Note: the PDK is modified. The flow below ran on ASAP7 with modified .lib files, in which the cells' delays, pin capacitances and power were randomly rescaled. The results are therefore not those of the original ASAP7. The other PDK files (.lef, .gds, wire RC) are unchanged.

$ cat config.mk
export PLATFORM = asap7
export DESIGN_NAME = serial_subtractor
export DESIGN_NICKNAME = d
export VERILOG_FILES = /design/src/rtl/adder_pkg.sv /design/src/rtl/ripple_borrow_slice.sv /design/src/rtl/serial_subtractor.sv
export SDC_FILE = /design/constraint.sdc
export NUM_CORES = 1
export LEC_CHECK = 0
export BC_NLDM_LIB_FILES = /design/modified/asap7sc7p5t_AO_RVT_FF_nldm_211120.lib /design/modified/asap7sc7p5t_INVBUF_RVT_FF_nldm_220122.lib /design/modified/asap7sc7p5t_OA_RVT_FF_nldm_211120.lib /design/modified/asap7sc7p5t_SIMPLE_RVT_FF_nldm_211120.lib /design/modified/asap7sc7p5t_SEQ_RVT_FF_nldm_220123.lib
export BUFFER_PORTS_ARGS = -buffer_cell BUFx2_ASAP7_75t_R
export CORE_ASPECT_RATIO = 0.5
export CORE_UTILIZATION = 55
export CORNER = BC
export DETAILED_ROUTE_END_ITERATION = 8
export GPL_TIMING_DRIVEN = 1
export HOLD_SLACK_MARGIN = 6.0
export PLACE_DENSITY_LB_ADDON = 0.08
export SLEW_MARGIN = 20
export SYNTH_ARGS = -nofsm -noshare
export SYNTH_HDL_FRONTEND = slang
export SYNTH_HIERARCHICAL = 1
export SYNTH_MINIMUM_KEEP_SIZE = 0
export SYNTH_SLANG_ARGS = --single-unit
$ cat constraint.sdc
# times in ps, capacitances in fF
create_clock -name clk -period 195 [get_ports clk]
set_clock_uncertainty 5 [all_clocks]
set_input_delay 19.5 -clock clk [delete_from_list [all_inputs] [get_ports clk]]
set_output_delay 19.5 -clock clk [all_outputs]
set_load 0.5 [all_outputs]
$ cat src/rtl/adder_pkg.sv
// Shared definitions for the adder/subtractor family: FSM state encoding
// and the digit-counter width helper.
package adder_pkg;

  // Three-state handshake FSM used by the serial datapaths.
  typedef enum logic [1:0] {
    ST_IDLE = 2'd0,
    ST_RUN  = 2'd1,
    ST_DONE = 2'd2
  } state_t;

  // Counter width for n/d digits; never narrower than one bit so that
  // the single-digit configuration still has a legal counter.
  function automatic int cnt_width(input int n, input int d);
    int w;
    w = $clog2(n / d);
    if (w < 1) begin
      w = 1;
    end else begin
      w = w;
    end
    return w;
  endfunction

endpackage

$ cat src/rtl/ripple_borrow_slice.sv
// D-bit ripple-borrow subtract slice: d = x - y - bi, bo = borrow out.
module ripple_borrow_slice #(
  parameter int D = 4
) (
  input  logic [D-1:0] x,
  input  logic [D-1:0] y,
  input  logic         bi,
  output logic [D-1:0] d,
  output logic         bo
);

  logic [D:0] br_s;

  assign br_s[0] = bi;

  for (genvar i = 0; i < D; i++) begin : g_bit
    assign d[i]      = x[i] ^ y[i] ^ br_s[i];
    assign br_s[i+1] = (~x[i] & y[i]) | (~(x[i] ^ y[i]) & br_s[i]);
  end

  assign bo = br_s[D];

endmodule

$ cat src/rtl/serial_subtractor.sv
// Digit-serial subtractor: computes a - b - bin over N/D cycles, one
// D-bit digit per cycle, with the borrow carried between digits in a
// register. Valid/ready handshakes on both operand and result sides.
module serial_subtractor
  import adder_pkg::*;
#(
  parameter int N = 32,
  parameter int D = 4
) (
  input  logic         clk,
  input  logic         rst_n,
  input  logic         in_valid,
  output logic         in_ready,
  input  logic [N-1:0] a,
  input  logic [N-1:0] b,
  input  logic         bin,
  output logic         out_valid,
  input  logic         out_ready,
  output logic [N-1:0] diff,
  output logic         bout,
  output logic [N:0]   final_diff,
  output logic         ovf
);

  localparam int NDIG = N / D;
  localparam int CW   = cnt_width(N, D);
  localparam logic [CW-1:0] LAST_DIGIT = CW'(NDIG - 1);

  state_t        state_r;
  state_t        state_next_s;
  logic          accept_s;
  logic          last_s;
  logic          in_ready_r;
  logic          out_valid_r;
  logic [CW-1:0] cnt_r;
  logic [N-1:0]  a_sh_r;
  logic [N-1:0]  b_sh_r;
  logic          borrow_r;
  logic          a_msb_r;
  logic          b_msb_r;
  logic [N-1:0]  diff_r;
  logic          bout_r;
  logic          ovf_r;
  logic [D-1:0]  d_s;
  logic          bo_s;

  // Low digit of the shifted operands goes through the single slice.
  ripple_borrow_slice #(.D(D)) u_slice (
    .x  (a_sh_r[D-1:0]),
    .y  (b_sh_r[D-1:0]),
    .bi (borrow_r),
    .d  (d_s),
    .bo (bo_s)
  );

  // Next-state logic plus accept / last-digit strobes.
  always_comb begin
    state_next_s = state_r;
    accept_s     = 1'b0;
    last_s       = 1'b0;
    case (state_r)
      ST_IDLE: begin
        if (in_valid) begin
          accept_s     = 1'b1;
          state_next_s = ST_RUN;
        end else begin
          state_next_s = ST_IDLE;
        end
      end
      ST_RUN: begin
        if (cnt_r == LAST_DIGIT) begin
          last_s       = 1'b1;
          state_next_s = ST_DONE;
        end else begin
          state_next_s = ST_RUN;
        end
      end
      ST_DONE: begin
        if (out_ready) begin
          state_next_s = ST_IDLE;
        end else begin
          state_next_s = ST_DONE;
        end
      end
      default: begin
        state_next_s = ST_IDLE;
      end
    endcase
  end

  // State register and registered handshake flags derived from next state.
  always_ff @(posedge clk) begin
    if (!rst_n) begin
      state_r     <= ST_IDLE;
      in_ready_r  <= 1'b1;
      out_valid_r <= 1'b0;
    end else begin
      state_r     <= state_next_s;
      in_ready_r  <= (state_next_s == ST_IDLE);
      out_valid_r <= (state_next_s == ST_DONE);
    end
  end

  // Operand capture, digit-serial shift/borrow update and result registers.
  always_ff @(posedge clk) begin
    if (!rst_n) begin
      cnt_r    <= {CW{1'b0}};
      a_sh_r   <= {N{1'b0}};
      b_sh_r   <= {N{1'b0}};
      borrow_r <= 1'b0;
      a_msb_r  <= 1'b0;
      b_msb_r  <= 1'b0;
      diff_r   <= {N{1'b0}};
      bout_r   <= 1'b0;
      ovf_r    <= 1'b0;
    end else if (accept_s) begin
      cnt_r    <= {CW{1'b0}};
      a_sh_r   <= a;
      b_sh_r   <= b;
      borrow_r <= bin;
      a_msb_r  <= a[N-1];
      b_msb_r  <= b[N-1];
    end else if (state_r == ST_RUN) begin
      cnt_r                      <= cnt_r + CW'(1);
      a_sh_r                     <= a_sh_r >> D;
      b_sh_r                     <= b_sh_r >> D;
      borrow_r                   <= bo_s;
      diff_r[int'(cnt_r) * D +: D] <= d_s;
      if (last_s) begin
        // Top digit's MSB is the result sign used for overflow.
        bout_r <= bo_s;
        ovf_r  <= (a_msb_r ^ b_msb_r) & (a_msb_r ^ d_s[D-1]);
      end
    end
  end

  assign in_ready   = in_ready_r;
  assign out_valid  = out_valid_r;
  assign diff       = diff_r;
  assign bout       = bout_r;
  assign ovf        = ovf_r;
  assign final_diff = {bout_r, diff_r};

endmodule
$ cat asap7_excerpts/config.mk
# Some lines of asap7/config.mk
# The design's config.mk overrides what is set with ?=.
export DONT_USE_CELLS          = *x1p*_ASAP7* *xp*_ASAP7*
export DONT_USE_CELLS          += SDF* ICG*
export MIN_ROUTING_LAYER       ?= M2
export MIN_CLK_ROUTING_LAYER   ?= M4
export MAX_ROUTING_LAYER       ?= M7
$ cat asap7_excerpts/tech.lef
# Some lines of asap7/lef/asap7_tech_1x_201209.lef
LAYER M2
  TYPE ROUTING ;
  DIRECTION HORIZONTAL ;
  WIDTH 0.018 ;
  PITCH 0.045 0.036 ;
END M2
LAYER M3
  TYPE ROUTING ;
  DIRECTION VERTICAL ;
  PITCH 0.036 ;
  WIDTH 0.018 ;
END M3
LAYER M4
  TYPE ROUTING ;
  DIRECTION HORIZONTAL ;
  PITCH 0.048 ;
  WIDTH 0.024 ;
END M4
LAYER M5
  TYPE ROUTING ;
  DIRECTION VERTICAL ;
  PITCH 0.048 ;
  WIDTH 0.024 ;
END M5
LAYER M6
  TYPE ROUTING ;
  DIRECTION HORIZONTAL ;
  PITCH 0.064 ;
  WIDTH 0.032 ;
END M6
LAYER M7
  TYPE ROUTING ;
  DIRECTION VERTICAL ;
  PITCH 0.064 ;
  WIDTH 0.032 ;
  TYPE ROUTING ;
  DIRECTION VERTICAL ;
END M7
# Some lines of asap7/lef/asap7sc7p5t_28_R_1x_220121a.lef
SITE asap7sc7p5t
  CLASS CORE ;
  SIZE 0.054 BY 0.270 ;
END asap7sc7p5t
$ cat asap7_excerpts/setRC.tcl
# Some lines of asap7/setRC.tcl
# Resistance in kohm and capacitance in fF, per um of wire. Final timing uses extracted values instead.
set_layer_rc -layer M2 -resistance 4.62311E-02 -capacitance 1.84542E-01
set_layer_rc -layer M3 -resistance 3.63251E-02 -capacitance 1.53955E-01
set_layer_rc -layer M4 -resistance 2.03083E-02 -capacitance 1.89434E-01
set_layer_rc -layer M5 -resistance 1.93005E-02 -capacitance 1.71593E-01
set_layer_rc -layer M6 -resistance 1.18619E-02 -capacitance 1.76146E-01
set_layer_rc -layer M7 -resistance 1.25311E-02 -capacitance 1.47030E-01
set_wire_rc -signal -resistance 3.23151E-02 -capacitance 1.73323E-01
set_wire_rc -clock -resistance 5.13971E-02 -capacitance 1.44549E-01
$ cat asap7_excerpts/modified/cells.lib
/* Modified .lib (not the original ASAP7 values) */
/* Excerpt of the modified library that the flow read. It holds, for a selection of cell families,
   the type with the most total area after synthesis (run 1). It also covers part of the worst setup
   path after layout (run 1). Some of that path's arcs have their delay table, with only the index
   points near the path's slews and loads. Where several tables fit an arc's edges, the slowest sets
   its delay; tables that set no delay on this path are left out. Further tables are examples, with
   their first few index points only. Units and nominal conditions, the same in each file, are given
   once. Everything else is left out. */
/* /design/modified/asap7sc7p5t_AO_RVT_FF_nldm_211120.lib (modified) */
library (asap7sc7p5t_AO_RVT_FF_nldm_211120) {
  delay_model : table_lookup;
  capacitive_load_unit (1,ff);
  leakage_power_unit : "1pW";
  time_unit : "1ps";
  voltage_unit : "1V";
  nom_voltage : 0.77;
  lu_table_template (delay_template_7x7_x1) {
    variable_1 : input_net_transition;
    variable_2 : total_output_net_capacitance;
  }
  power_lut_template (power_template_7x7_x1) {
    variable_1 : input_transition_time;
    variable_2 : total_output_net_capacitance;
  }
  cell (AO21x1_ASAP7_75t_R) {
    area : 0.08748;
    leakage_power () {
      value : 37.7269;
    }
    pin (Y) {
      direction : output;
      function : "(A1 * A2) + (B)";
      timing () {
        related_pin : "A1";
        timing_sense : positive_unate;
        timing_type : combinational;
        cell_rise (delay_template_7x7_x1) {
          index_1 ("5, 10, 20");
          index_2 ("0.72, 1.44");
          values ( \
            "11.3211, 13.4096", \
            "12.1272, 14.2191", \
            "13.4618, 15.592" \
          );
        }
      }
      internal_power () {
        related_pin : "B";
        when : "(!A1 * !A2)";
        rise_power (power_template_7x7_x1) {
          index_1 ("5, 10, 20");
          index_2 ("0.72, 1.44, 2.88");
          values ( \
            "0.0934222, 0.0978173, 0.101629", \
            "0.0889365, 0.092553, 0.096498", \
            "0.08631, 0.0895883, 0.0937545" \
          );
        }
      }
    }
    pin (A1) {
      direction : input;
      capacitance : 0.638608;
    }
    pin (A2) {
      direction : input;
      capacitance : 0.653198;
    }
    pin (B) {
      direction : input;
      capacitance : 0.653497;
    }
  }
}
/* /design/modified/asap7sc7p5t_INVBUF_RVT_FF_nldm_220122.lib (modified) */
library (asap7sc7p5t_INVBUF_RVT_FF_nldm_211120) {
  lu_table_template (delay_template_7x7_x1) {
    variable_1 : input_net_transition;
    variable_2 : total_output_net_capacitance;
  }
  cell (BUFx2_ASAP7_75t_R) {
    area : 0.0729;
    leakage_power () {
      value : 59.1454;
    }
    pin (Y) {
      direction : output;
      function : "A";
    }
    pin (A) {
      direction : input;
      capacitance : 0.571272;
    }
  }
  cell (BUFx3_ASAP7_75t_R) {
    area : 0.08748;
    pin (Y) {
      direction : output;
      function : "A";
      timing () {
        related_pin : "A";
        timing_sense : positive_unate;
        timing_type : combinational;
        cell_fall (delay_template_7x7_x1) {
          index_1 ("10, 20");
          index_2 ("2.88, 5.76");
          values ( \
            "12.3206, 14.4883", \
            "14.785, 16.9568" \
          );
        }
      }
    }
    pin (A) {
      direction : input;
      capacitance : 0.686578;
    }
  }
  cell (INVx1_ASAP7_75t_R) {
    area : 0.04374;
    leakage_power () {
      value : 21.2005;
    }
    pin (Y) {
      direction : output;
      function : "!A";
    }
    pin (A) {
      direction : input;
      capacitance : 0.690553;
    }
  }
  cell (INVx2_ASAP7_75t_R) {
    area : 0.05832;
    pin (Y) {
      direction : output;
      function : "!A";
      timing () {
        related_pin : "A";
        timing_sense : negative_unate;
        timing_type : combinational;
        cell_fall (delay_template_7x7_x1) {
          index_1 ("5, 10, 20, 40");
          index_2 ("1.44, 2.88");
          values ( \
            "2.4161, 3.35039", \
            "3.01801, 4.15814", \
            "3.79503, 5.31665", \
            "4.76265, 6.81901" \
          );
        }
      }
    }
    pin (A) {
      direction : input;
      capacitance : 1.33365;
    }
  }
}
/* /design/modified/asap7sc7p5t_OA_RVT_FF_nldm_211120.lib (modified) */
library (asap7sc7p5t_OA_RVT_FF_nldm_211120) {
  lu_table_template (delay_template_7x7_x1) {
    variable_1 : input_net_transition;
    variable_2 : total_output_net_capacitance;
  }
  power_lut_template (power_template_7x7_x1) {
    variable_1 : input_transition_time;
    variable_2 : total_output_net_capacitance;
  }
  cell (OA211x2_ASAP7_75t_R) {
    area : 0.11664;
    leakage_power () {
      value : 67.0207;
    }
    pin (Y) {
      direction : output;
      function : "(A1 * B * C) + (A2 * B * C)";
      timing () {
        related_pin : "B";
        timing_sense : positive_unate;
        timing_type : combinational;
        when : "(A1 * A2 * C)";
        cell_fall (delay_template_7x7_x1) {
          index_1 ("5, 10");
          index_2 ("1.44, 2.88");
          values ( \
            "14.3197, 15.9319", \
            "15.2065, 16.8169" \
          );
        }
      }
      internal_power () {
        related_pin : "C";
        when : "(!A1 * A2 * B)";
        rise_power (power_template_7x7_x1) {
          index_1 ("5, 10");
          index_2 ("1.44, 2.88");
          values ( \
            "0.208009, 0.213447", \
            "0.20608, 0.211334" \
          );
        }
      }
    }
    pin (A1) {
      direction : input;
      capacitance : 0.519519;
    }
    pin (A2) {
      direction : input;
      capacitance : 0.547602;
    }
    pin (B) {
      direction : input;
      capacitance : 0.419536;
    }
    pin (C) {
      direction : input;
      capacitance : 0.429371;
    }
  }
}
/* /design/modified/asap7sc7p5t_SIMPLE_RVT_FF_nldm_211120.lib (modified) */
library (asap7sc7p5t_SIMPLE_RVT_FF_nldm_250407) {
  lu_table_template (delay_template_7x7) {
    variable_1 : input_net_transition;
    variable_2 : total_output_net_capacitance;
  }
  cell (AND3x1_ASAP7_75t_R) {
    area : 0.08748;
    cell_leakage_power : 25.1481;
    leakage_power () {
      value : 25.1481;
    }
    pin (Y) {
      direction : output;
      function : "(A * B * C)";
      timing () {
        related_pin : "C";
        timing_sense : positive_unate;
        timing_type : combinational;
        cell_fall (delay_template_7x7) {
          index_1 ("5, 10, 20");
          index_2 ("0.72, 1.44, 2.88");
          values ( \
            "9.59406, 11.2351, 14.2008", \
            "11.0063, 12.6451, 15.617", \
            "13.4187, 15.0846, 18.083" \
          );
        }
      }
    }
    pin (A) {
      direction : input;
      capacitance : 0.56839;
    }
    pin (B) {
      direction : input;
      capacitance : 0.532829;
    }
    pin (C) {
      direction : input;
      capacitance : 0.561513;
    }
  }
  cell (FAx1_ASAP7_75t_R) {
    area : 0.20412;
    cell_leakage_power : 65.4435;
    leakage_power () {
      value : 65.4435;
    }
    pin (CON) {
      direction : output;
      function : "(!A * !B) + (!A * !CI) + (!B * !CI)";
      timing () {
        related_pin : "B";
        timing_sense : negative_unate;
        timing_type : combinational;
        when : "(!A * CI)";
        cell_rise (delay_template_7x7) {
          index_1 ("5, 10");
          index_2 ("1.44, 2.88");
          values ( \
            "16.3718, 22.8786", \
            "17.5804, 24.1366" \
          );
        }
      }
    }
    pin (SN) {
      direction : output;
      function : "(A * B * !CI) + (A * !B * CI) + (!A * B * CI) + (!A * !B * !CI)";
    }
    pin (A) {
      direction : input;
      capacitance : 1.79809;
    }
    pin (B) {
      direction : input;
      capacitance : 1.97294;
    }
    pin (CI) {
      direction : input;
      capacitance : 1.45314;
    }
  }
  cell (NAND2x1_ASAP7_75t_R) {
    area : 0.08748;
    cell_leakage_power : 25.558;
    leakage_power () {
      value : 25.558;
    }
    pin (Y) {
      direction : output;
      function : "(!A) + (!B)";
      timing () {
        related_pin : "A";
        timing_sense : negative_unate;
        timing_type : combinational;
        cell_rise (delay_template_7x7) {
          index_1 ("5, 10");
          index_2 ("0.72, 1.44, 2.88");
          values ( \
            "4.42032, 5.5616, 7.7801", \
            "5.35457, 6.50267, 8.73628" \
          );
        }
      }
    }
    pin (A) {
      direction : input;
      capacitance : 0.798445;
    }
    pin (B) {
      direction : input;
      capacitance : 0.799607;
    }
  }
  cell (NOR2x1_ASAP7_75t_R) {
    area : 0.08748;
    cell_leakage_power : 17.4317;
    leakage_power () {
      value : 17.4317;
    }
    pin (Y) {
      direction : output;
      function : "(!A * !B)";
      timing () {
        related_pin : "A";
        timing_sense : negative_unate;
        timing_type : combinational;
        cell_rise (delay_template_7x7) {
          index_1 ("5, 10, 20");
          index_2 ("0.72, 1.44, 2.88");
          values ( \
            "4.87375, 6.23068, 8.88466", \
            "5.74918, 7.14942, 9.81667", \
            "6.87701, 8.54648, 11.5102" \
          );
        }
      }
    }
    pin (A) {
      direction : input;
      capacitance : 0.980496;
    }
    pin (B) {
      direction : input;
      capacitance : 0.993771;
    }
  }
  cell (OR3x1_ASAP7_75t_R) {
    area : 0.08748;
    pin (Y) {
      direction : output;
      function : "(A) + (B) + (C)";
      timing () {
        related_pin : "B";
        timing_sense : positive_unate;
        timing_type : combinational;
        cell_fall (delay_template_7x7) {
          index_1 ("5, 10");
          index_2 ("0.72, 1.44");
          values ( \
            "14.4127, 16.3361", \
            "15.2061, 17.1244" \
          );
        }
      }
    }
    pin (A) {
      direction : input;
      capacitance : 0.575252;
    }
    pin (B) {
      direction : input;
      capacitance : 0.539605;
    }
    pin (C) {
      direction : input;
      capacitance : 0.568716;
    }
  }
  cell (OR4x1_ASAP7_75t_R) {
    area : 0.10206;
    cell_leakage_power : 40.2912;
    leakage_power () {
      value : 40.2912;
    }
    pin (Y) {
      direction : output;
      function : "(A) + (B) + (C) + (D)";
    }
    pin (A) {
      direction : input;
      capacitance : 0.578098;
    }
    pin (B) {
      direction : input;
      capacitance : 0.540008;
    }
    pin (C) {
      direction : input;
      capacitance : 0.538854;
    }
    pin (D) {
      direction : input;
      capacitance : 0.55479;
    }
  }
}
/* /design/modified/asap7sc7p5t_SEQ_RVT_FF_nldm_220123.lib (modified) */
library (asap7sc7p5t_SEQ_RVT_FF_nldm_220123) {
  lu_table_template (delay_template_7x7) {
    variable_1 : input_net_transition;
    variable_2 : total_output_net_capacitance;
  }
  power_lut_template (passive_power_template_7x1) {
    variable_1 : input_transition_time;
  }
  cell (DFFHQNx1_ASAP7_75t_R) {
    area : 0.2916;
    leakage_power () {
      value : 97.9537;
    }
    pin (QN) {
      direction : output;
      function : "IQN";
      timing () {
        related_pin : "CLK";
        timing_sense : non_unate;
        timing_type : rising_edge;
        cell_fall (delay_template_7x7) {
          index_1 ("10, 20");
          index_2 ("0.72, 1.44");
          values ( \
            "22.2724, 24.6293", \
            "24.0643, 26.4218" \
          );
        }
      }
    }
    pin (CLK) {
      direction : input;
      capacitance : 0.401948;
      internal_power () {
        when : "(!D * !QN)";
        fall_power (passive_power_template_7x1) {
          index_1 ("5, 10, 20");
          values ( \
            "0.693441, 0.687844, 0.682862" \
          );
        }
      }
    }
    pin (D) {
      direction : input;
      capacitance : 0.478439;
    }
    ff (IQN,IQNN) {
      clocked_on : "CLK";
      next_state : "!D";
    }
  }
}
(results with the modified .lib)
The excerpt's cells in the synthesized netlist (run 1).
Cells by type: DFFHQNx1 (number 107, area of all instances 31.201 µm²); AO21x1 (number 85, area of all instances 7.436 µm²); OA211x2 (number 52, area of all instances 6.065 µm²); BUFx2 (number 63, area of all instances 4.593 µm²); NAND2x1 (number 52, area of all instances 4.549 µm²); NOR2x1 (number 52, area of all instances 4.549 µm²); AND3x1 (number 31, area of all instances 2.712 µm²); INVx1 (number 59, area of all instances 2.581 µm²); FAx1 (number 4, area of all instances 0.816 µm²); BUFx3 (number 8, area of all instances 0.700 µm²); INVx2 (number 9, area of all instances 0.525 µm²); OR4x1 (number 5, area of all instances 0.510 µm²); OR3x1 (number 3, area of all instances 0.262 µm²); other types (14) (number 85, area of all instances 9.725 µm²); total (number 615, area of all instances 76.224 µm²).

Cell delays on the worst setup path of the routed design (run 1). Loads are pin plus wire capacitance. Wire resistance can move a delay away from a plain table lookup.

Path kind: register to register. Clock arrival at the launching flip-flop: 37.6 ps.

Arc by arc: DFFHQNx1 (pins CLK to QN, edges rise to fall, input wire delay 0.0 ps, input slew 16.9 ps, fanout 1, load 0.78 fF, arc delay 23.7 ps, arrival at the output 61.3 ps); INVx1 (pins A to Y, edges fall to rise, input wire delay 0.1 ps, input slew 8.6 ps, fanout 2, load 2.24 fF, arc delay 5.5 ps, arrival at the output 66.9 ps); INVx2 (pins A to Y, edges rise to fall, input wire delay 0.1 ps, input slew 8.6 ps, fanout 1, load 2.18 fF, arc delay 3.3 ps, arrival at the output 70.3 ps); FAx1 (pins B to CON, edges fall to rise, input wire delay 0.2 ps, input slew 4.3 ps, fanout 1, load 1.45 fF, arc delay 16.2 ps, arrival at the output 86.8 ps); INVx2 (pins A to Y, edges rise to fall, input wire delay 0.1 ps, input slew 27.3 ps, fanout 1, load 1.70 fF, arc delay 4.4 ps, arrival at the output 91.2 ps); FAx1 (pins CI to CON, edges fall to rise, input wire delay 0.2 ps, input slew 5.7 ps, fanout 1, load 1.41 fF, arc delay 15.1 ps, arrival at the output 106.5 ps); INVx2 (pins A to Y, edges rise to fall, input wire delay 0.1 ps, input slew 26.9 ps, fanout 1, load 1.53 fF, arc delay 4.2 ps, arrival at the output 110.8 ps); FAx1 (pins CI to CON, edges fall to rise, input wire delay 0.1 ps, input slew 5.2 ps, fanout 1, load 1.41 fF, arc delay 15.0 ps, arrival at the output 125.9 ps); INVx2 (pins A to Y, edges rise to fall, input wire delay 0.1 ps, input slew 26.9 ps, fanout 1, load 1.66 fF, arc delay 4.3 ps, arrival at the output 130.3 ps); FAx1 (pins CI to CON, edges fall to rise, input wire delay 0.1 ps, input slew 5.5 ps, fanout 1, load 1.47 fF, arc delay 15.3 ps, arrival at the output 145.8 ps); FAx1 (pins CON to SN, edges rise to fall, input wire delay 0.0 ps, input slew 27.5 ps, fanout 1, load 0.90 fF, arc delay 11.2 ps, arrival at the output 157.0 ps); BUFx3 (pins A to Y, edges fall to fall, input wire delay 0.1 ps, input slew 19.3 ps, fanout 4, load 3.36 fF, arc delay 14.9 ps, arrival at the output 171.9 ps); AND3x1 (pins C to Y, edges fall to fall, input wire delay 0.2 ps, input slew 7.6 ps, fanout 1, load 0.65 fF, arc delay 10.2 ps, arrival at the output 182.3 ps); OR3x1 (pins B to Y, edges fall to fall, input wire delay 0.0 ps, input slew 4.9 ps, fanout 1, load 0.47 fF, arc delay 13.7 ps, arrival at the output 196.1 ps); OA211x2 (pins B to Y, edges fall to fall, input wire delay 0.0 ps, input slew 5.6 ps, fanout 1, load 0.57 fF, arc delay 13.4 ps, arrival at the output 209.6 ps).

Arrival: 209.6 ps. Data required time: 227.2 ps. Path slack: 17.6 ps.

(results with the modified .lib)
==> results of run 1 <==
per-layer routing:
metal	GRT usage (%)	wire, um	vias up
M2	22.4	613	2915
M1	-	-	2322
M7	0	0	-
M6	0	0	0
M3	16.7	636	318
M4	3.57	153	74
M5	3.06	65	0
cells in the mapped netlist, drive strengths merged:
master | count | area, sq um
FA | 4 | 0.816
OR3 | 3 | 0.262
DFFHQN | 107 | 31.2
NAND2 | 52 | 4.55
NOR3 | 1 | 0.160
OR2 | 2 | 0.175
OAI21 | 2 | 0.233
OA211 | 52 | 6.07
AND2 | 27 | 2.36
NAND3 | 1 | 0.160
OA21 | 26 | 2.65
BUF | 76 | 6.49
AND5 | 6 | 0.875
AO22 | 8 | 1.05
NOR2 | 52 | 4.55
OR4 | 5 | 0.510
AND4 | 3 | 0.306
OR5 | 3 | 0.350
AND3 | 32 | 2.92
INV | 68 | 3.11
AO21 | 85 | 7.44
worst min-delay path by stage:
stage	end	slack, ps	cells after the start
CTS	borrow_r	6	4
global route	a_sh_r[19]	7	4
detailed placement	ovf	25	2
finish	state_r[1]	8	5
global placement	ovf	25	2
floorplan	a_msb_r	20	1
worst max-delay path, cell delays in order (launching register included):
cell	delay, ps
DFFHQNx1	24
INVx1	6
INVx2	3
FAx1	16
INVx2	4
FAx1	15
INVx2	4
FAx1	15
INVx2	4
FAx1	27
BUFx3	15
AND3x1	10
OR3x1	14
OA211x2	13
state kept, by name (all words and copies together) (netlist names):
register	flops
bout	1
in_ready	1
a_msb_r	1
b_msb_r	1
state_r	2
b_sh_r	32
ovf	1
a_sh_r	32
borrow_r	1
cnt_r	3
diff	32
final cells by class:
class                   instances  area (sq um)
fillers                       764          44.4
multi-input cells             364          35.4
flip-flops and latches        107          31.2
repair buffers                221          16.6
inverters                      68          3.11
well taps                      60          1.75
clock buffers                  11          1.39
clock inverters                 5         0.394
kinds of logic (layout without fill, tap and decap cells):
logic type | after synthesis | in the layout | share of synthesized area [%]
simple gates | 187 | 187 | 22.5
flops | 107 | 107 | 40.9
buf+inv | 144 | 305 | 12.6
fa+ha+maj | 4 | 4 | 1.07
compound gates | 173 | 173 | 22.9
where the power goes:
| group | switching (mW) | internal [mW] | leakage, nW |
|---|---|---|---|
| clock network | 0.247 | 0.187 | 0.956 |
| registers | 0.0337 | 0.851 | 11.3 |
| logic | 0.178 | 0.188 | 20.9 |
through the flow:
step                      cell area [sq um]  setup WS (ps)  utilization [%]  hold WS (ps)
after global placement                 83.1           22.4             61.9          25.5
final                                  89.9           17.6             66.9          7.63
after CTS                              89.7           17.7             66.8          6.01
after floorplan                        76.2           12.6                -          19.5
after detailed placement               83.1           17.5             61.9          25.5
after global routing                   89.9           10.3             66.9          6.50
what timing repair did:
item	CTS	global route
endpoints found under the hold margin	59	2
gates resized for setup	0	0
hold buffers	67	2
endpoints found under the setup margin	0	0
==> impl_metrics.json, run 1 <==
{
  "status": "completed",
  "setup-tns-final_ps": 0,
  "cts_sinks": 107,
  "worst_pin_slew_ps": 90.6,
  "final_cell_mix": "BUFx2, DFFHQNx1, AO21x1, INVx1",
  "drt-vias-per-instance": 6.73,
  "min_period_ps": 177,
  "place.gp.congestion": 0.535,
  "mostFrequentLayoutCell": "BUFx2",
  "die-area_sq_um": 193,
  "grt_first_pass_wirelength_um": 2390,
  "p_per_area_nw_per_um2": 18700,
  "syn_nets": 688,
  "cp-end-kind": "flip-flop",
  "wirelength_um": 1470,
  "area_delta_synth_final_pct": 17.9,
  "crit_fanout": 4,
  "critical_path_class": "flip-flop to flip-flop",
  "drv_slew": 0,
  "grt_pass1_vias": 5316,
  "layout.nets": 844,
  "wl_per_cell_um": 1.76,
  "die_h_um": 10.3,
  "num_vias": 5629,
  "cts_buffer_depth": 2,
  "grt.total_usage_pct": 9.30,
  "hold_viol": 0,
  "timing.rr.end": "ovf",
  "synth_cell_type_count": 27,
  "relSlewSlack_pct": 71.7,
  "crit_required_ps": 227,
  "syn_area_sq_um": 76.2,
  "p_total_mw": 1.68,
  "post-cts-setup-buffer-count": 0,
  "hold_class": "input port to flip-flop",
  "insertion_delay_ps": 38,
  "num_rows": 30,
  "cp.arrival_ps": 210,
  "synthCells": 615,
  "hpwl_um": 1040,
  "min-delay-start": "out_ready",
  "period_share_pct": 91.0,
  "vdd_drop_max_uv": 7660,
  "cap_violations": 0,
  "place_inst": 751,
  "grt_max_degree": 48,
  "cp-endpoint": "ovf",
  "die_w_um": 18.6,
  "insertedDiodeCount": 0,
  "root_buffer": "BUFx4",
  "critPathLaunch": "a_sh_r[0]",
  "final_cells": 836,
  "core_area_sq_um": 134,
  "setup_violations": 0,
  "clk_pin_slew_ps": 17,
  "r2r_slack_ps": 18,
  "drc_errors": 0,
  "startpoint_type": "flip-flop",
  "total_leakage_power_nw": 33.2,
  "h-tree-depth": 3,
  "fmax_ghz": 5.64,
  "r2r_cells": 13,
  "avgSynthCellArea_sq_um": 0.124,
  "numCtsBuffers": 9,
  "drt_iter0_markers": 158,
  "io_pins": 138,
  "firstDrtPassIters": 4,
  "ant_nets": 0,
  "ys_ff_latch": 107,
  "timing.rr.start": "a_sh_r[0]",
  "initial_core_util_pct": 56.8,
  "drive_gt1_share_pct": 45.6,
  "rsz0062_at_grt": "false",
  "portBuffers": 137,
  "ys_warn_count": 33,
  "seq_area_frac_synth_pct": 40.9,
  "grt_overflow": 0,
  "cts_tree": "done"
}
Power figures use the tool's default switching activity.
==> run 2: changes to the inputs <==
--- a/config.mk
+++ b/config.mk
@@ -14,7 +14,7 @@
 export GPL_TIMING_DRIVEN = 1
 export HOLD_SLACK_MARGIN = 6.0
 export PLACE_DENSITY_LB_ADDON = 0.08
-export SLEW_MARGIN = 20
+export SKIP_LAST_GASP = 1
 export SYNTH_ARGS = -nofsm -noshare
 export SYNTH_HDL_FRONTEND = slang
 export SYNTH_HIERARCHICAL = 1
==> constraint.sdc (replaced) <==
# times in ps, capacitances in fF
create_clock -name clk -period 200 [get_ports clk]
set_clock_uncertainty 5 [all_clocks]
set_input_delay 20 -clock clk [delete_from_list [all_inputs] [get_ports clk]]
set_output_delay 20 -clock clk [all_outputs]
set_load 0.5 [all_outputs]
(results with the modified .lib)
==> run 2 against run 1 <==
Against the previous run: clock-buffer cell count decreased by 1; first-iteration DRC count shrank 33%; worst setup slack improved by 6.6 ps; worst hold slack improved by 0.26 ps; core utilization fell by 0.24 points; fmax grew 0.90%; combinational power is 3% lower; flip-flop and latch count stayed put; register-to-register slack improved by 7 ps; sequential power shrank 2.6%; global-route usage rose by 0.10 points; final cell count decreased by 0.24%; largest power group unchanged.
==> impl_metrics.json, run 2 (synthesized netlist as in run 1, its figures left out) <==
{
  "status": "completed",
  "crit_fanout": 4,
  "place.gp.congestion": 0.527,
  "setup_violations": 0,
  "numCtsBuffers": 9,
  "io_pins": 138,
  "vdd_drop_max_uv": 6520,
  "total_leakage_power_nw": 33.0,
  "fmax_ghz": 5.69,
  "num_rows": 30,
  "grt_overflow": 0,
  "cts_resized": 0,
  "root_buffer": "BUFx4",
  "route.m3.wl_um": 644,
  "route.m4.wl_um": 134,
  "wirelength_um": 1500,
  "area_delta_synth_final_pct": 17.5,
  "drv_slew": 0,
  "max_stage_delay_ps": 25,
  "die_w_um": 18.6,
  "num_vias": 5644,
  "initial_core_util_pct": 56.8,
  "final_cells": 834,
  "final_area_sq_um": 89.6,
  "drc_errors": 0,
  "hold_class": "input port to flip-flop",
  "grt_pass1_vias": 5290,
  "ant_nets": 0,
  "setup-tns-final_ps": 0,
  "p_per_area_nw_per_um2": 18200,
  "final_cell_mix": "BUFx2, DFFHQNx1, AO21x1, INVx1",
  "layout.nets": 842,
  "clk_pin_slew_ps": 17,
  "hold_viol": 0,
  "rsz0062_at_grt": "false",
  "portBuffers": 137,
  "grt_first_pass_wirelength_um": 2400,
  "min_period_ps": 176,
  "drive_gt1_share_pct": 45.5,
  "critical_path_class": "flip-flop to flip-flop",
  "cts_tree": "done",
  "core_area_sq_um": 134,
  "cp-end-kind": "flip-flop",
  "hpwl_um": 1040,
  "place_inst": 750,
  "grt_max_degree": 48,
  "cp_slowest_cell": "FAx1",
  "cts_sinks": 107,
  "cap_violations": 0,
  "grt.total_usage_pct": 9.40,
  "drt-vias-per-instance": 6.77,
  "h-tree-depth": 3,
  "period_share_pct": 87.9,
  "firstDrtPassIters": 3,
  "die_h_um": 10.3,
  "utilization_pct": 66.7,
  "cts_buffer_depth": 2,
  "relSlewSlack_pct": 71.5,
  "crit_required_ps": 232,
  "worst_pin_slew_ps": 91.3,
  "drt_iter0_markers": 106,
  "mostFrequentLayoutCell": "BUFx2",
  "placed_area_sq_um": 82.9,
  "path_cells": "INVx1, INVx2, FAx1, INVx2, FAx1, INVx2, FAx1, INVx2, FAx1, BUFx3, AND3x1, OR3x1, OA211x2",
  "die-area_sq_um": 193,
  "wl_per_cell_um": 1.80,
  "insertion_delay_ps": 38,
  "cp.arrival_ps": 207,
  "insertedDiodeCount": 0,
  "hold-worst-slack_ps": 7.89,
  "drt-m2-wl_um": 643,
  "startpoint_type": "flip-flop"
}
## run 2: changes by cell type in the layout (fill, tap and decap cells not counted), sizes merged
cell,delta
BUF,-3
INV,+1
## run 2: power by group
group / switching [mW] / internal (mW)
clock network: 0.244 / 0.165
logic: 0.172 / 0.181
registers: 0.0330 / 0.829
total: 0.450 / 1.18
## run 2: critical path: cells and delay by family, from the launching register on
kind,cells,cell delay [ps]
fa+ha+maj,4,72
buf+inv,6,35
simple gates,2,24
flops,1,23
compound gates,1,13
## run 2: final timing paths
kind              depth (start not counted)  slack (ps)       from    endpoint
setup / recovery                         13          24  a_sh_r[0]         ovf
hold / removal                            4           8      b[30]  b_sh_r[30]
setup reg to reg                         13          24  a_sh_r[0]         ovf
hold reg to reg                           2          26        ovf         ovf
## run 2: cell type report
cell class	count	area, sq um
Timing Repair Buffer	219	16.4
Fill cell	757	44.7
Inverter	68	3.11
Sequential cell	107	31.2
Clock buffer	10	1.24
Tap cell	60	1.75
Clock inverter	6	0.437
Multi-Input combinational cell	364	35.4
## run 2: through the flow
| step | worst slack [ps] | total power [mW] |
|---|---|---|
| 5_1_grt | 18.7 | 1.67 |
| 3_5_place_dp | 24.6 | 1.21 |
| 6_report | 24.2 | 1.63 |
| 2_1_floorplan | 17.6 | 1.16 |
| 4_1_cts | 24.5 | 1.63 |
| 3_3_place_gp | 27.6 | 1.21 |
## run 2: what timing repair did
item,in CTS,in global routing
endpoints found under the hold margin,59,8
hold buffers,60,8
setup buffers,0,0
## run 2: layer usage
layer / vias up / share of wire [%] / global-route usage, %
M2: 2967 / 43 / 22.7
M1: 2317 / - / -
M7: - / 0 / 0
M4: 76 / 8.9 / 3.65
M5: 0 / 5.0 / 3.25
M6: 0 / 0 / 0
M3: 284 / 43 / 16.7
==> run 3: changes to the inputs <==
--- a/config.mk
+++ b/config.mk
@@ -5,10 +5,11 @@
 export SDC_FILE = /design/constraint.sdc
 export NUM_CORES = 1
 export LEC_CHECK = 0
+export ABC_AREA = 1
 export BC_NLDM_LIB_FILES = /design/modified/asap7sc7p5t_AO_RVT_FF_nldm_211120.lib /design/modified/asap7sc7p5t_INVBUF_RVT_FF_nldm_220122.lib /design/modified/asap7sc7p5t_OA_RVT_FF_nldm_211120.lib /design/modified/asap7sc7p5t_SIMPLE_RVT_FF_nldm_211120.lib /design/modified/asap7sc7p5t_SEQ_RVT_FF_nldm_220123.lib
 export BUFFER_PORTS_ARGS = -buffer_cell BUFx2_ASAP7_75t_R
 export CORE_ASPECT_RATIO = 0.5
-export CORE_UTILIZATION = 55
+export CORE_UTILIZATION = 58
 export CORNER = BC
 export DETAILED_ROUTE_END_ITERATION = 8
 export GPL_TIMING_DRIVEN = 1
(results with the modified .lib)
==> run 3 against run 2 <==
Against the previous run: worst setup slack improved by 0.42 ps; fmax increased by 0.24%; power is 19% higher; largest cell class unchanged; global-route usage increased by 0.49 points; sequential power about the same; core utilization rose by 3.5 points; wire length up 29%; cell area up 43%; clock-buffer cell count rose by 2; final cell count grew 48%.
==> impl_metrics.json, run 3 <==
{
  "status": "completed",
  "timing.rr.end": "ovf",
  "die_w_um": 21.4,
  "ys_warn_count": 33,
  "p_sw_share_pct": 34.7,
  "hold_depth": 6,
  "core_area_sq_um": 183,
  "seqPwrFrac_pct": 44.5,
  "initial_core_util_pct": 59.5,
  "grt_pass1_vias": 7500,
  "cts_tree": "done",
  "timing.rr.start": "a_sh_r[0]",
  "min_period_ps": 175,
  "p_total_mw": 1.94,
  "synthCells": 936,
  "yosys.area_share.adder_pct": 0.751,
  "syn_nets": 1009,
  "cap_violations": 0,
  "grt_max_degree": 60,
  "wl_per_cell_um": 1.57,
  "internal_power_mw": 1.27,
  "drv_slew": 0,
  "synth_cell_type_count": 16,
  "cp.arrival_ps": 203,
  "wirelength_um": 1930,
  "synthTopCellsByCount": "INVx1, OAI21x1, NAND3x1",
  "async_reset_ff_share_pct": 0,
  "synth-simple-area-share_pct": 36.1,
  "rsz0062_at_grt": "false",
  "syn_area_sq_um": 109,
  "place.gp.congestion": 0.544,
  "place_inst": 1068,
  "insertion_delay_ps": 38,
  "placed_area_sq_um": 116,
  "setup_violations": 0,
  "setup-tns-final_ps": 0,
  "mostFrequentLayoutCell": "BUFx2",
  "synth_top_area_cell": "DFFHQNx1",
  "firstDrtPassIters": 4,
  "crit_fanout": 10,
  "portBuffers": 137,
  "critical_path_class": "flip-flop to flip-flop",
  "clk_pin_slew_ps": 16,
  "post-cts-setup-buffer-count": 0,
  "io_pins": 138,
  "synth_compound_area_share_pct": 17.5,
  "hpwl_um": 1330,
  "clockPowerShare_pct": 19.4,
  "cts_sinks": 107,
  "num_rows": 35,
  "grt_first_pass_wirelength_um": 3280,
  "area_delta_synth_final_pct": 18.0,
  "yosysMostFrequentCell": "INVx1",
  "grt_overflow": 0,
  "startpoint_type": "flip-flop",
  "insertedDiodeCount": 0,
  "die_h_um": 11.7,
  "seq_area_frac_synth_pct": 28.7,
  "yosys-top-cells-area": "DFFHQNx1, NAND3x1, OAI21x1",
  "final_cells": 1232,
  "final_area_sq_um": 128,
  "setup_ws_ps": 24.6,
  "r2r_slack_ps": 25,
  "numCtsBuffers": 9,
  "p_sw_mw": 0.672,
  "drt_iter0_markers": 96,
  "h-tree-depth": 3,
  "crit_required_ps": 227,
  "min-delay-start": "in_valid",
  "fmax_ghz": 5.70,
  "ys_ff_latch": 107,
  "synth_comb_area_leader": "simple AND/OR/NAND/NOR gates",
  "r2r_cells": 15,
  "dp_slack_ps": 23.0,
  "hold_viol": 0,
  "cts_buffer_depth": 2,
  "hold_class": "input port to flip-flop",
  "worst_pin_slew_ps": 120,
  "avgSynthCellArea_sq_um": 0.116,
  "ys.flop_type": "DFFHQNx1",
  "relSlewSlack_pct": 62.4,
  "num_vias": 7593,
  "drt-vias-per-instance": 6.16,
  "drive_gt1_share_pct": 28.7,
  "layout.nets": 1231,
  "p_per_area_nw_per_um2": 15100,
  "nFillCells": 1008,
  "total_leakage_power_nw": 41.2,
  "synth_top_area_share_pct": 28.7,
  "ant_nets": 0,
  "die-area_sq_um": 250,
  "drc_errors": 0,
  "utilization_pct": 70.2,
  "min_to": "b_sh_r[23]",
  "hold-worst-slack_ps": 7.91,
  "root_buffer": "BUFx4",
  "cp-end-kind": "flip-flop",
  "final_cell_mix": "BUFx2, INVx1, OAI21x1, NAND3x1, NAND2x1",
  "vdd_drop_max_uv": 5370,
  "synth_xor_area_share_pct": 0,
  "p_comb_share_pct": 36.1,
  "period_share_pct": 87.7,
  "grt.total_usage_pct": 9.89
}
-- run 3: cell types whose count changed in the layout (fill, tap and decap cells not counted), moves of 61 or more --
cell     previous run  this run
NAND2x1            52       113
BUFx2             205       287
INVx1              60       241
OAI21x1             2       156
AO21x1             85         0
NAND3x1             1       124
-- run 3: timing repair --
item,4_1_cts,5_1_grt
setup endpoints to repair,0,0
hold buffers,149,0
gates resized for setup,0,0
hold endpoints to repair,70,0
-- run 3: cell type report --
| class | instances | area [sq um] | area share (%) |
|---|---|---|---|
| Timing Repair Buffer | 308 | 23.5 | 18.3 |
| Sequential cell | 107 | 31.2 | 24.3 |
| Multi-Input combinational cell | 485 | 59.2 | 46.1 |
| Inverter | 247 | 10.9 | 8.52 |
| Clock buffer | 12 | 1.28 | 1.00 |
| Clock inverter | 3 | 0.131 | 0.102 |
| Tap cell | 70 | 2.04 | 1.59 |
-- run 3: logic make-up (layout without fill, tap and decap cells) --
group           Yosys count  in the layout
compound gates          162            162
simple gates            319            319
flops                   107            107
buf+inv                 344            570
fa+ha+maj                 4              4
-- run 3: power groups by stage --
stage | clock network, mW | logic [mW] | registers (mW)
after floorplan | 0 | 0.541 | 0.885
after global placement | 0 | 0.628 | 0.889
after detailed placement | 0 | 0.633 | 0.890
after CTS | 0.379 | 0.702 | 0.864
after global routing | 0.400 | 0.737 | 0.866
final | 0.376 | 0.699 | 0.864
-- run 3: worst max-delay path by stage --
stage / startpoint / endpoint / cells past startpoint
after detailed placement: a_sh_r[0] / ovf / 15
after floorplan: a_sh_r[0] / ovf / 15
final: a_sh_r[0] / ovf / 15
after CTS: a_sh_r[0] / ovf / 15
after global placement: a_sh_r[0] / ovf / 15
after global routing: a_sh_r[0] / ovf / 15
-- run 3: routing by layer --
metal | routed length, um | track usage (%)
M4 | 156 | 3.23
M2 | 783 | 22.1
M7 | 0 | 0
M5 | 79 | 2.67
M3 | 916 | 20.1
M6 | 0 | 0
-- run 3: worst max-delay path: stages (launching register included) --
cell and delay, ps:
DFFHQNx1 23, INVx1 6, INVx2 3, FAx1 16
INVx2 4, FAx1 15, INVx2 4, FAx1 15
INVx2 4, FAx1 30, BUFx6f 17, INVx1 5
NAND3x1 4, NAND2x1 4, NOR2x1 6, NOR2x1 5
